[config.mk]
export PLATFORM = ihp-sg13g2
export DESIGN_NAME = tone_bit_unpacker
export DESIGN_NICKNAME = d
export VERILOG_FILES = /design/src/rtl/tone_bit_unpacker.sv
export SDC_FILE = /design/constraint.sdc
export NUM_CORES = 1
export LEC_CHECK = 0
export ABC_AREA = 1
export BUFFER_PORTS_ARGS = -buffer_cell sg13g2_buf_2
export CAP_MARGIN = 20
export CORE_UTILIZATION = 45
export DETAILED_ROUTE_END_ITERATION = 12
export PLACE_DENSITY = 0.74
export SLEW_MARGIN = 20
export SYNTH_ARGS = -nofsm -noshare
export SYNTH_HDL_FRONTEND = slang
export SYNTH_SLANG_ARGS = --single-unit
[constraint.sdc]
create_clock -name clk -period 3.9 [get_ports clk]
set_clock_uncertainty 0.15 [all_clocks]
set_input_delay 0.39 -clock clk [delete_from_list [all_inputs] [get_ports clk]]
set_output_delay 0.39 -clock clk [all_outputs]
set_load 0.1 [all_outputs]
[src/rtl/tone_bit_unpacker.sv]
// Bit-field unpacker between the byte FIFO and the constellation encoder.
// Buffers FIFO bytes and returns 0..BMAX-bit fields LSB-first, one per request.
module tone_bit_unpacker #(
    parameter int DWIDTH = 8,
    parameter int BMAX   = 15,
    parameter int CW     = 4
) (
    input  logic              clk,
    input  logic              reset,
    input  logic              fifo_empty_i,
    input  logic [DWIDTH-1:0] fifo_data_i,
    output logic              fifo_re_o,
    input  logic              req_i,
    input  logic [CW-1:0]     nbits_i,
    input  logic              flush_i,
    output logic              ready_o,
    output logic [BMAX-1:0]   bits_o,
    output logic              bits_valid_o,
    output logic [4:0]        level_o
);

    localparam int BW = BMAX + DWIDTH - 1;
    localparam int LW = 5;
    localparam logic [BW-1:0] ONES = '1;

    typedef enum logic [1:0] {IDLE, FILL, CAPTURE} state_t;

    state_t          state_q, state_d;
    logic [BW-1:0]   acc_q, acc_d;
    logic [LW-1:0]   level_q, level_d;
    logic [CW-1:0]   req_n_q, req_n_d;
    logic [BMAX-1:0] bits_q, bits_d;
    logic            valid_q, valid_d;

    logic [CW-1:0]   n_eff;
    logic [CW-1:0]   take_n;
    logic [BW-1:0]   cap_acc, src_acc, mask;
    logic [LW-1:0]   cap_level, src_level;
    logic            emit;

    always_comb begin
        state_d   = state_q;
        acc_d     = acc_q;
        level_d   = level_q;
        req_n_d   = req_n_q;
        bits_d    = bits_q;
        valid_d   = 1'b0;
        fifo_re_o = 1'b0;
        emit      = 1'b0;

        n_eff     = (nbits_i > CW'(BMAX)) ? CW'(BMAX) : nbits_i;
        // The popped byte lands just above the bits already buffered.
        cap_acc   = acc_q | (BW'(fifo_data_i) << level_q);
        cap_level = level_q + LW'(DWIDTH);
        src_acc   = acc_q;
        src_level = level_q;
        take_n    = n_eff;

        unique case (state_q)
            IDLE: begin
                if (req_i) begin
                    if (level_q >= LW'(n_eff)) begin
                        emit = 1'b1;
                    end else begin
                        req_n_d = n_eff;
                        state_d = FILL;
                    end
                end
            end
            FILL: begin
                fifo_re_o = !fifo_empty_i;
                if (!fifo_empty_i) state_d = CAPTURE;
            end
            CAPTURE: begin
                src_acc   = cap_acc;
                src_level = cap_level;
                take_n    = req_n_q;
                if (cap_level >= LW'(req_n_q)) begin
                    emit    = 1'b1;
                    state_d = IDLE;
                end else begin
                    acc_d   = cap_acc;
                    level_d = cap_level;
                    state_d = FILL;
                end
            end
            default: state_d = IDLE;
        endcase

        mask = ~(ONES << take_n);
        if (emit) begin
            bits_d  = BMAX'(src_acc & mask);
            acc_d   = src_acc >> take_n;
            level_d = src_level - LW'(take_n);
            valid_d = 1'b1;
        end

        // Flush drops everything, including a byte captured this cycle.
        if (flush_i) begin
            state_d   = IDLE;
            acc_d     = '0;
            level_d   = '0;
            bits_d    = bits_q;
            valid_d   = 1'b0;
            fifo_re_o = 1'b0;
        end
        if (reset) fifo_re_o = 1'b0;
    end

    always_ff @(posedge clk) begin
        if (reset) begin
            state_q <= IDLE;
            acc_q   <= '0;
            level_q <= '0;
            req_n_q <= '0;
            bits_q  <= '0;
            valid_q <= 1'b0;
        end else begin
            state_q <= state_d;
            acc_q   <= acc_d;
            level_q <= level_d;
            req_n_q <= req_n_d;
            bits_q  <= bits_d;
            valid_q <= valid_d;
        end
    end

    assign ready_o      = (state_q == IDLE);
    assign bits_o       = bits_q;
    assign bits_valid_o = valid_q;
    assign level_o      = level_q;

endmodule

==> flow_metrics.tcl, run 1 <==
set metrics [dict create \
    status "complete, no violations" \
    peakVddDrop_mv 1.94 \
    rows 34 \
    drt_iter0_markers 408 \
    p_leak_nw 543 \
    antenna_found_initial 0 \
    grt_pass1_wl_um 31400 \
    root_buffer "buf_4" \
    num_io_pins 40 \
    internal_power_w 0.000830 \
    clk_latency_ps 250 \
    reg2reg_depth 15 \
    start_util 0.468 \
    worstSetupPathType "reg2reg" \
    p_seq_frac 0.641 \
    hold_depth 2 \
    drv_slew 0 \
    taps 0 \
    cap_viol_max_count 0 \
    diodes 0 \
    cp.arrival_ps 2270 \
    final_layout_size_suffix_gt1_frac 0.102 \
    place_congestion 0.527 \
    pwr-share-clk 0.200 \
    finalHoldViolations 0 \
    fin_util 0.513 \
    cts.sinks 49 \
    port_buffers 39 \
    die_x_um 168 \
    rsz0062_at_grt "no" \
    clk_path_buf_depth 2 \
    hp-class "in2reg" \
    avgSynthCellArea_um2 11.6 \
    syn_inst 691 \
    synth_area_leaders "dfrbpq_1 30%, nand3_1 15%, nand2_1 13%" \
    final_common_cell "nand2_1" \
    p_switching_w 0.000255 \
    wl_um 20000 \
    postCtsHoldBufs 0 \
    yosysUniqueCellTypes 32 \
    pwr-share-comb 0.159 \
    tritoncts "done" \
    fanout_violations 0 \
    clkTransAtPathRegs_ps 50 \
    start_kind "flip-flop" \
    grtUsagemetal2 0.235 \
    busiest_layer "Metal2" \
    synth_top_area_cell "dfrbpq_1" \
    relSlewSlack 0.829 \
    yosys_warnings 1 \
    final_cell_mix "142 x nand2_1, 129 x nand3_1, 67 x o21ai_1" \
    cts_inserted_buffers 9 \
    drt_first_pass_iters 5 \
    grtUsagemetal3 0.155 \
    grt_max_degree 9 \
    grt_overflow 0 \
    post_cts.repair.setup_buffers 0 \
    htreeDepth 3 \
    fin_crit_ps 2300 \
    grt_usage 0.0956 \
    grt_pass1_vias 4893 \
    fp.dieH_um 168 \
    fillCellCount 1060 \
    grtUsagemetal4 0.00161 \
    timing.fmax_ghz 0.435 \
    syn_area_um2 7990 \
    coreArea_um2 17100 \
    finalSetupViolCount 0 \
    ys_seq_area_frac 0.300 \
    seqCellArea_um2 2400 \
    synth_ff_type "dfrbpq_1" \
    num-nets-final 818 \
    post_cts_resized 0 \
    drtAntennaViolNets 0 \
    cp-end-kind "flip-flop" \
    p_sw_frac 0.235 \
    multi_input_comb_area_um2 4760 \
    yosysTopAreaCellShare 0.300 \
    powerDensity_nw_per_um2 124 \
    vias 5223 \
    viasPerCell 6.48 \
    die_area_um2 28300 \
    wl_per_cell_um 24.8 \
    worstPathRequired_ps 3870 \
    ys_seq_elements 49 \
    tns_ps 0 \
    tightest_slew_ps 428 \
    fin_crit_sh 0.589 \
    critPathMaxFanout 8 \
    drc_errors 0 \
    area_growth_pct 9.56 \
    dpl.hpwl_um 16200 \
]
## cell families (layout without fill, tap and decap cells)
logic type,count (synthesis),after routing,share of synthesized area
xor+xnor,4,4,0.00726
other cells,1,49,0.000908
compound gates,154,154,0.187
flops,49,49,0.300
buf+inv,97,164,0.103
simple gates,386,386,0.401
## power by group through the flow
stage | clock network (W) | logic (W) | registers [W]
finish | 0.000217 | 0.000173 | 0.000695
detailed placement | 0 | 0.000166 | 0.000706
floorplan | 0 | 0.000120 | 0.000711
global route | 0.000241 | 0.000188 | 0.000695
global placement | 0 | 0.000164 | 0.000706
CTS | 0.000222 | 0.000167 | 0.000695
## path summary, 6_finish.rpt
check	start	to	slack (ps)
min reg2reg	bits_o[1]$_SDFFE_PP0P_	bits_o[1]$_SDFFE_PP0P_	140
max reg2reg	state_q[1]$_SDFFE_PP0P_	acc_q[3]$_SDFFE_PP0P_	1600
min	fifo_empty_i	state_q[1]$_SDFFE_PP0P_	140
max	state_q[1]$_SDFFE_PP0P_	acc_q[3]$_SDFFE_PP0P_	1600
## final cells by class
type,instances,area share
inverters,55,0.0373
tie cells,49,0.0406
clock buffers,9,0.0149
multi-input cells,544,0.544
repair buffers,93,0.0851
clock inverters,7,0.00435
flip-flops and latches,49,0.274
## through the flow
step | hold WS (ps) | total power (W) | cells | setup WS, ps | cell area [µm²]
6_report | 139 | 0.00109 | 806 | 1600 | 8760
3_3_place_gp | 126 | 0.000870 | 790 | 1620 | 8590
3_5_place_dp | 131 | 0.000872 | 790 | 1580 | 8590
2_1_floorplan | 141 | 0.000831 | 739 | 1350 | 8340
5_1_grt | 114 | 0.00112 | 806 | 1460 | 8760
4_1_cts | 131 | 0.00108 | 806 | 1670 | 8760
## flip-flops by register name, indices dropped and copies added (netlist names)
register      count
acc_q            22
bits_o           15
level_o           5
req_n_q           4
state_q           2
bits_valid_o      1
## synthesized netlist by cell type (5+ instances only)
cell,count
nor2b_1,11
buf_1,18
buf_2,12
inv_2,9
nand2_2,7
o21ai_1,67
buf_8,6
nand2b_1,14
dfrbpq_1,49
nand2_1,142
inv_1,44
nor3_1,10
nor2_2,11
a221oi_1,5
nand3_1,129
buf_4,5
a21oi_1,58
nor2_1,51
a21o_1,7
a22oi_1,13
## critical path, cell delays in order (launching register included)
cell      delay, ps
dfrbpq_1        240
inv_2            40
nor2_2           70
inv_2            80
o21ai_1         220
buf_1           250
buf_1           220
buf_1           160
buf_1           180
nand3_1         140
nand3_1          90
nand3_1          90
o21ai_1          60
nand2_1          70
nor2b_1          80
nor2_1           50
## metal layers
metal	part of all wire	wire [µm]	up-vias
Metal5	0.0057	113	-
Metal4	0.083	1650	16
Metal3	0.45	8950	311
Metal2	0.46	9250	2360
Metal1	-	-	2536
Note: power is estimated with default switching activity, not from simulation.
==> run 2, diff against run 1 <==
ABC_AREA = 0   (was 1)
PLACE_DENSITY = 0.73   (was 0.74)
clock period = 2.2 ns   (was 3.9 ns; I/O delays follow)
==> flow_metrics.tcl, run 2 <==
set metrics [dict create \
    dpl.hpwl_um 21300 \
    rows 37 \
    synth_area_leaders "dfrbpq_1 26%, a21oi_1 7.4%, mux2_1 6.6%" \
    reg2reg_slack_ps 90 \
    worstSetupPathType "reg2reg" \
    min_from "fifo_empty_i" \
    cts_inserted_buffers 9 \
    fin_crit_sh 0.961 \
    stdcell_area_um2 10300 \
    grt_overflow 0 \
    clkTransAtPathRegs_ps 40 \
    grt_usage 0.110 \
    die_x_um 179 \
    taps 0 \
    coreArea_um2 20100 \
    synth_ff_type "dfrbpq_1" \
    diodes 0 \
    peakVddDrop_mv 2.63 \
    wl_metal3_um 11300 \
    placed_area_um2 9960 \
    hp-class "in2reg" \
    start_util 0.464 \
    top_layer "Metal5" \
    p_switching_w 0.000485 \
    grt_max_degree 9 \
    yosys_warnings 1 \
    cts.sinks 49 \
    relSlewSlack 0.850 \
    antenna_found_initial 0 \
    worstPathRequired_ps 2090 \
    cap_viol_max_count 0 \
    ys_seq_area_frac 0.258 \
    cp-end-kind "flip-flop" \
    wl_metal2_um 11300 \
    rsz0062_at_grt "no" \
    cp.arrival_ps 2000 \
    drt_first_pass_iters 5 \
    crit_path_cell_trace "buf_2, buf_1, nand4_1, buf_2, o21ai_1, a21o_1, a22oi_1, nand2_1, nand2_1, mux2_1, a221oi_1" \
    final_cell_mix "75 x a21oi_1, 73 x nor2_1, 73 x buf_1" \
    p_seq_frac 0.575 \
    rr_endpoint "acc_q[8]$_SDFFE_PP0P_" \
    wl_metal4_um 3230 \
    p_sw_frac 0.227 \
    grt_pass1_wl_um 39800 \
    place_congestion 0.654 \
    root_buffer "buf_8" \
    whs_ps 26.5 \
    drtAntennaViolNets 0 \
    largest_register_ffs 22 \
    place_ws_ps 30.1 \
    fanout_violations 0 \
    htreeDepth 3 \
    pwr-share-clk 0.268 \
    num_io_pins 40 \
    syn_area_um2 9300 \
    pwr-share-comb 0.157 \
    cp-endpoint "acc_q[8]$_SDFFE_PP0P_" \
    finalHoldViolations 0 \
    final_layout_size_suffix_gt1_frac 0.121 \
    final_common_cell "a21oi_1" \
    p_leak_nw 645 \
    setup_ws_ps 86.8 \
    crit_path_top_delay_cell "dfrbpq_1" \
    area_growth_pct 10.6 \
    yosysUniqueCellTypes 39 \
    fp.dieH_um 179 \
    synth_top_area_cell "dfrbpq_1" \
    internal_power_w 0.00165 \
    postCtsHoldBufs 0 \
    tns_ps 0 \
    clk_latency_ps 180 \
    critPathMaxFanout 7 \
    regMostFlops "acc_q" \
    timing.fmax_ghz 0.473 \
    finalSetupViolCount 0 \
    cp_slowest_stage_delay_ps 240 \
    status "complete, no violations" \
    vias 6203 \
    wl_per_cell_um 31.1 \
    start_kind "flip-flop" \
    drv_slew 0 \
    grt_pass1_vias 5822 \
    die_area_um2 32000 \
    crit_start "level_o[1]$_SDFFE_PP0P_" \
    avgSynthCellArea_um2 13.2 \
    viasPerCell 7.37 \
    ys_seq_elements 49 \
    tightest_slew_ps 377 \
    powerDensity_nw_per_um2 207 \
    syn_inst 706 \
    rr_startpoint "level_o[1]$_SDFFE_PP0P_" \
    power.total_w 0.00213 \
    clk_path_buf_depth 2 \
    drc_errors 0 \
    tritoncts "done" \
    drt_iter0_markers 813 \
    num-nets-final 854 \
    wl_um 26200 \
    yosys-top-cells-count "76 x a21oi_1, 76 x nor2_1, 59 x nand2_1" \
    yosysTopAreaCellShare 0.258 \
    reg2reg_depth 11 \
    fin_crit_ps 2110 \
    port_buffers 39 \
]
## run 2: changes by cell type after synthesis, sizes merged, moves of 17 or more
| cell | previous run | this run |
|---|---|---|
| inv | 55 | 20 |
| mux2 | 0 | 36 |
| buf | 42 | 59 |
| nor2 | 62 | 84 |
| nand2 | 149 | 62 |
| a21oi | 62 | 79 |
| a221oi | 5 | 40 |
| nand3 | 129 | 33 |
| or2 | 0 | 17 |
## run 2: power groups by stage
stage / combinational (W) / sequential [W] / clock [W]
finish: 0.000335 / 0.00123 / 0.000573
global route: 0.000357 / 0.00123 / 0.000621
CTS: 0.000317 / 0.00123 / 0.000584
detailed placement: 0.000315 / 0.00124 / 0
global placement: 0.000310 / 0.00124 / 0
floorplan: 0.000226 / 0.00124 / 0
## run 2: cells by family (layout without fill, tap and decap cells)
| group | Yosys count | count (layout) | synth area share |
|---|---|---|---|
| and+or+nand+nor | 307 | 307 | 0.290 |
| buffers and inverters | 79 | 167 | 0.0882 |
| DFF | 49 | 49 | 0.258 |
| muxes | 43 | 43 | 0.0993 |
| other | 1 | 49 | 0.000780 |
| xor gates and xnor gates | 8 | 8 | 0.0125 |
| AOI/OAI and AO/OA | 219 | 219 | 0.251 |
## run 2: worst max-delay path: cells and delay by family, from the launching register on
family / cells / cell delay (ps)
and+or+nand+nor: 3 / 400
buffers and inverters: 3 / 440
AOI/OAI and AO/OA: 4 / 540
muxes: 1 / 200
DFF: 1 / 240
## run 2: per-layer routing
layer | global-route usage | up-vias
Metal5 | 0.00280 | -
Metal4 | 0.0146 | 42
Metal3 | 0.171 | 512
Metal2 | 0.262 | 2842
Metal1 | - | 2807
## run 2: layout make-up
| class | count | area (µm²) |
|---|---|---|
| fillers | 1231 | 9780 |
| inverters | 20 | 120 |
| tie cells | 49 | 356 |
| clock inverters | 7 | 38.1 |
| repair buffers | 131 | 1080 |
| multi-input cells | 577 | 6090 |
| flip-flops and latches | 49 | 2400 |
| clock buffers | 9 | 212 |
## run 2: repair_timing
action                                  4_1_cts  5_1_grt
endpoints found under the hold margin         0        0
endpoints found under the setup margin        0       22
setup buffers                                 0        7
resized for setup                             0        9
## run 2: how the worst min path moves through the flow
stage	slack, ps	end	cells after the start
after floorplan	130	state_q[1]$_SDFFE_PP0P_	1
after global placement	130	bits_o[13]$_SDFFE_PP0P_	2
after detailed placement	140	bits_o[4]$_SDFFE_PP0P_	2
after CTS	20	state_q[1]$_SDFFE_PP0P_	2
after global routing	10	state_q[1]$_SDFFE_PP0P_	2
final	30	state_q[1]$_SDFFE_PP0P_	2
## run 2: per-stage QoR
stage	util	std cells
floorplan	-	754
global placement	0.496	819
detailed placement	0.496	819
CTS	0.509	835
global route	0.513	842
finish	0.513	842
==> run 3, diff against run 2 <==
BUFFER_PORTS_ARGS = unset   (was -buffer_cell sg13g2_buf_2)
DONT_BUFFER_PORTS = 1   (was unset)
PLACE_DENSITY = 0.71   (was 0.73)
==> flow_metrics.tcl, run 3 (synthesized netlist as in run 2, its figures left out) <==
set metrics [dict create \
    num_io_pins 40 \
    status "complete, no violations" \
    num-nets-final 827 \
    cp.buffers_inverters 3 \
    coreArea_um2 20100 \
    htreeDepth 3 \
    drt_iter0_markers 770 \
    critPathMaxFanout 8 \
    vias 6088 \
    fp.dieH_um 179 \
    crit_path_top_delay_cell "mux4_1" \
    cts_inserted_buffers 9 \
    worstSetupPathType "reg2reg" \
    powerDensity_nw_per_um2 209 \
    cap_viol_max_count 0 \
    finalHoldViolations 0 \
    finalSetupViolCount 0 \
    die_x_um 179 \
    cp-end-kind "flip-flop" \
    regMostFlops "acc_q" \
    stdcell_count 815 \
    start_util 0.464 \
    viasPerCell 7.47 \
    port_buffers 0 \
    fin_crit_ps 2110 \
    cp_slowest_stage_delay_ps 260 \
    grt_pass1_vias 5764 \
    drv_slew 0 \
    wl_per_cell_um 32.1 \
    tritoncts "done" \
    root_buffer "buf_8" \
    taps 0 \
    fanout_violations 0 \
    antenna_found_initial 0 \
    grt_usage 0.109 \
    grt_pass1_wl_um 39700 \
    cp_top_family "compound AO/OA/AOI/OAI gates" \
    fillCellCount 1207 \
    p_leak_nw 659 \
    relSlewSlack 0.821 \
    timing.fmax_ghz 0.473 \
    clkTransAtPathRegs_ps 40 \
    fin_crit_sh 0.960 \
    final_common_cell "buf_1" \
    drc_errors 0 \
    place_ws_ps 43.4 \
    largest_register_ffs 22 \
    multi_input_comb_area_um2 6090 \
    drtAntennaViolNets 0 \
    wl_um 26200 \
    clk_latency_ps 180 \
    seqCellArea_um2 2400 \
    setup_ws_ps 88.1 \
    place_congestion 0.644 \
    drt_first_pass_iters 5 \
    final_layout_size_suffix_gt1_frac 0.0773 \
    peakVddDrop_mv 4.47 \
    grt_max_degree 21 \
    crit_top_cell "a221oi_1" \
    die_area_um2 32000 \
    crit_path_cell_trace "buf_8, buf_2, buf_1, nor2b_1, nand2_1, a21oi_2, o21ai_1, a22oi_1, mux4_1, a221oi_1, a221oi_1" \
    worstPathRequired_ps 2090 \
    area_growth_pct 8.62 \
    cts.sinks 49 \
    hp-class "in2reg" \
    tns_ps 0 \
    final_cell_mix "83 x buf_1, 75 x nor2_1, 75 x a21oi_1" \
    cp.arrival_ps 2010 \
    tightest_slew_ps 448 \
    dp_cells 779 \
    start_kind "flip-flop" \
    grt_overflow 0 \
    dpl.hpwl_um 21200 \
    rows 37 \
    diodes 0 \
    clk_path_buf_depth 2 \
]
-- run 3: area by class of cell --
| type | count | area share |
|---|---|---|
| multi-input combinational | 577 | 0.603 |
| clock buffer | 9 | 0.0210 |
| clock inverter | 7 | 0.00377 |
| tie | 49 | 0.0352 |
| inverter | 20 | 0.0118 |
| timing repair buffer | 104 | 0.0876 |
| sequential | 49 | 0.238 |
-- run 3: worst paths after layout --
path | start | to | slack [ps] | depth (start not counted)
setup / recovery | level_o[1]$_SDFFE_PP0P_ | acc_q[3]$_SDFFE_PP0P_ | 90 | 11
hold reg to reg | acc_q[17]$_SDFFE_PP0P_ | acc_q[17]$_SDFFE_PP0P_ | 180 | 2
setup reg to reg | level_o[1]$_SDFFE_PP0P_ | acc_q[3]$_SDFFE_PP0P_ | 90 | 11
hold / removal | fifo_empty_i | state_q[0]$_SDFFE_PP0P_ | 50 | 2
-- run 3: repair_timing --
action / in CTS / in global routing
setup endpoints to repair: 0 / 21
gates resized for setup: 0 / 6
hold buffers: 2 / 0
setup buffers: 0 / 15
hold endpoints to repair: 21 / 0
-- run 3: where the power goes --
part           internal [W]  total, W  switching, W
registers           0.00122   0.00123     0.0000108
logic              0.000115  0.000317      0.000201
clock network      0.000311  0.000570      0.000259
total               0.00164   0.00212      0.000471
-- run 3: routing by layer --
layer	routed length, µm	share of wire	GRT usage	vias up
Metal4	3240	0.12	0.0129	40
Metal2	11200	0.43	0.259	2794
Metal3	11300	0.43	0.170	505
Metal5	440	0.017	0.00448	-
Metal1	-	-	-	2749
-- run 3: per-stage QoR --
stage,instance area [µm²],util,total power [W],hold WS [ps]
4_1_cts,9930,0.495,0.00211,48.6
2_1_floorplan,9650,-,0.00147,130
6_report,10100,0.503,0.00212,53.7
3_3_place_gp,9650,0.481,0.00153,133
3_5_place_dp,9650,0.481,0.00153,135
5_1_grt,10100,0.503,0.00218,58.9
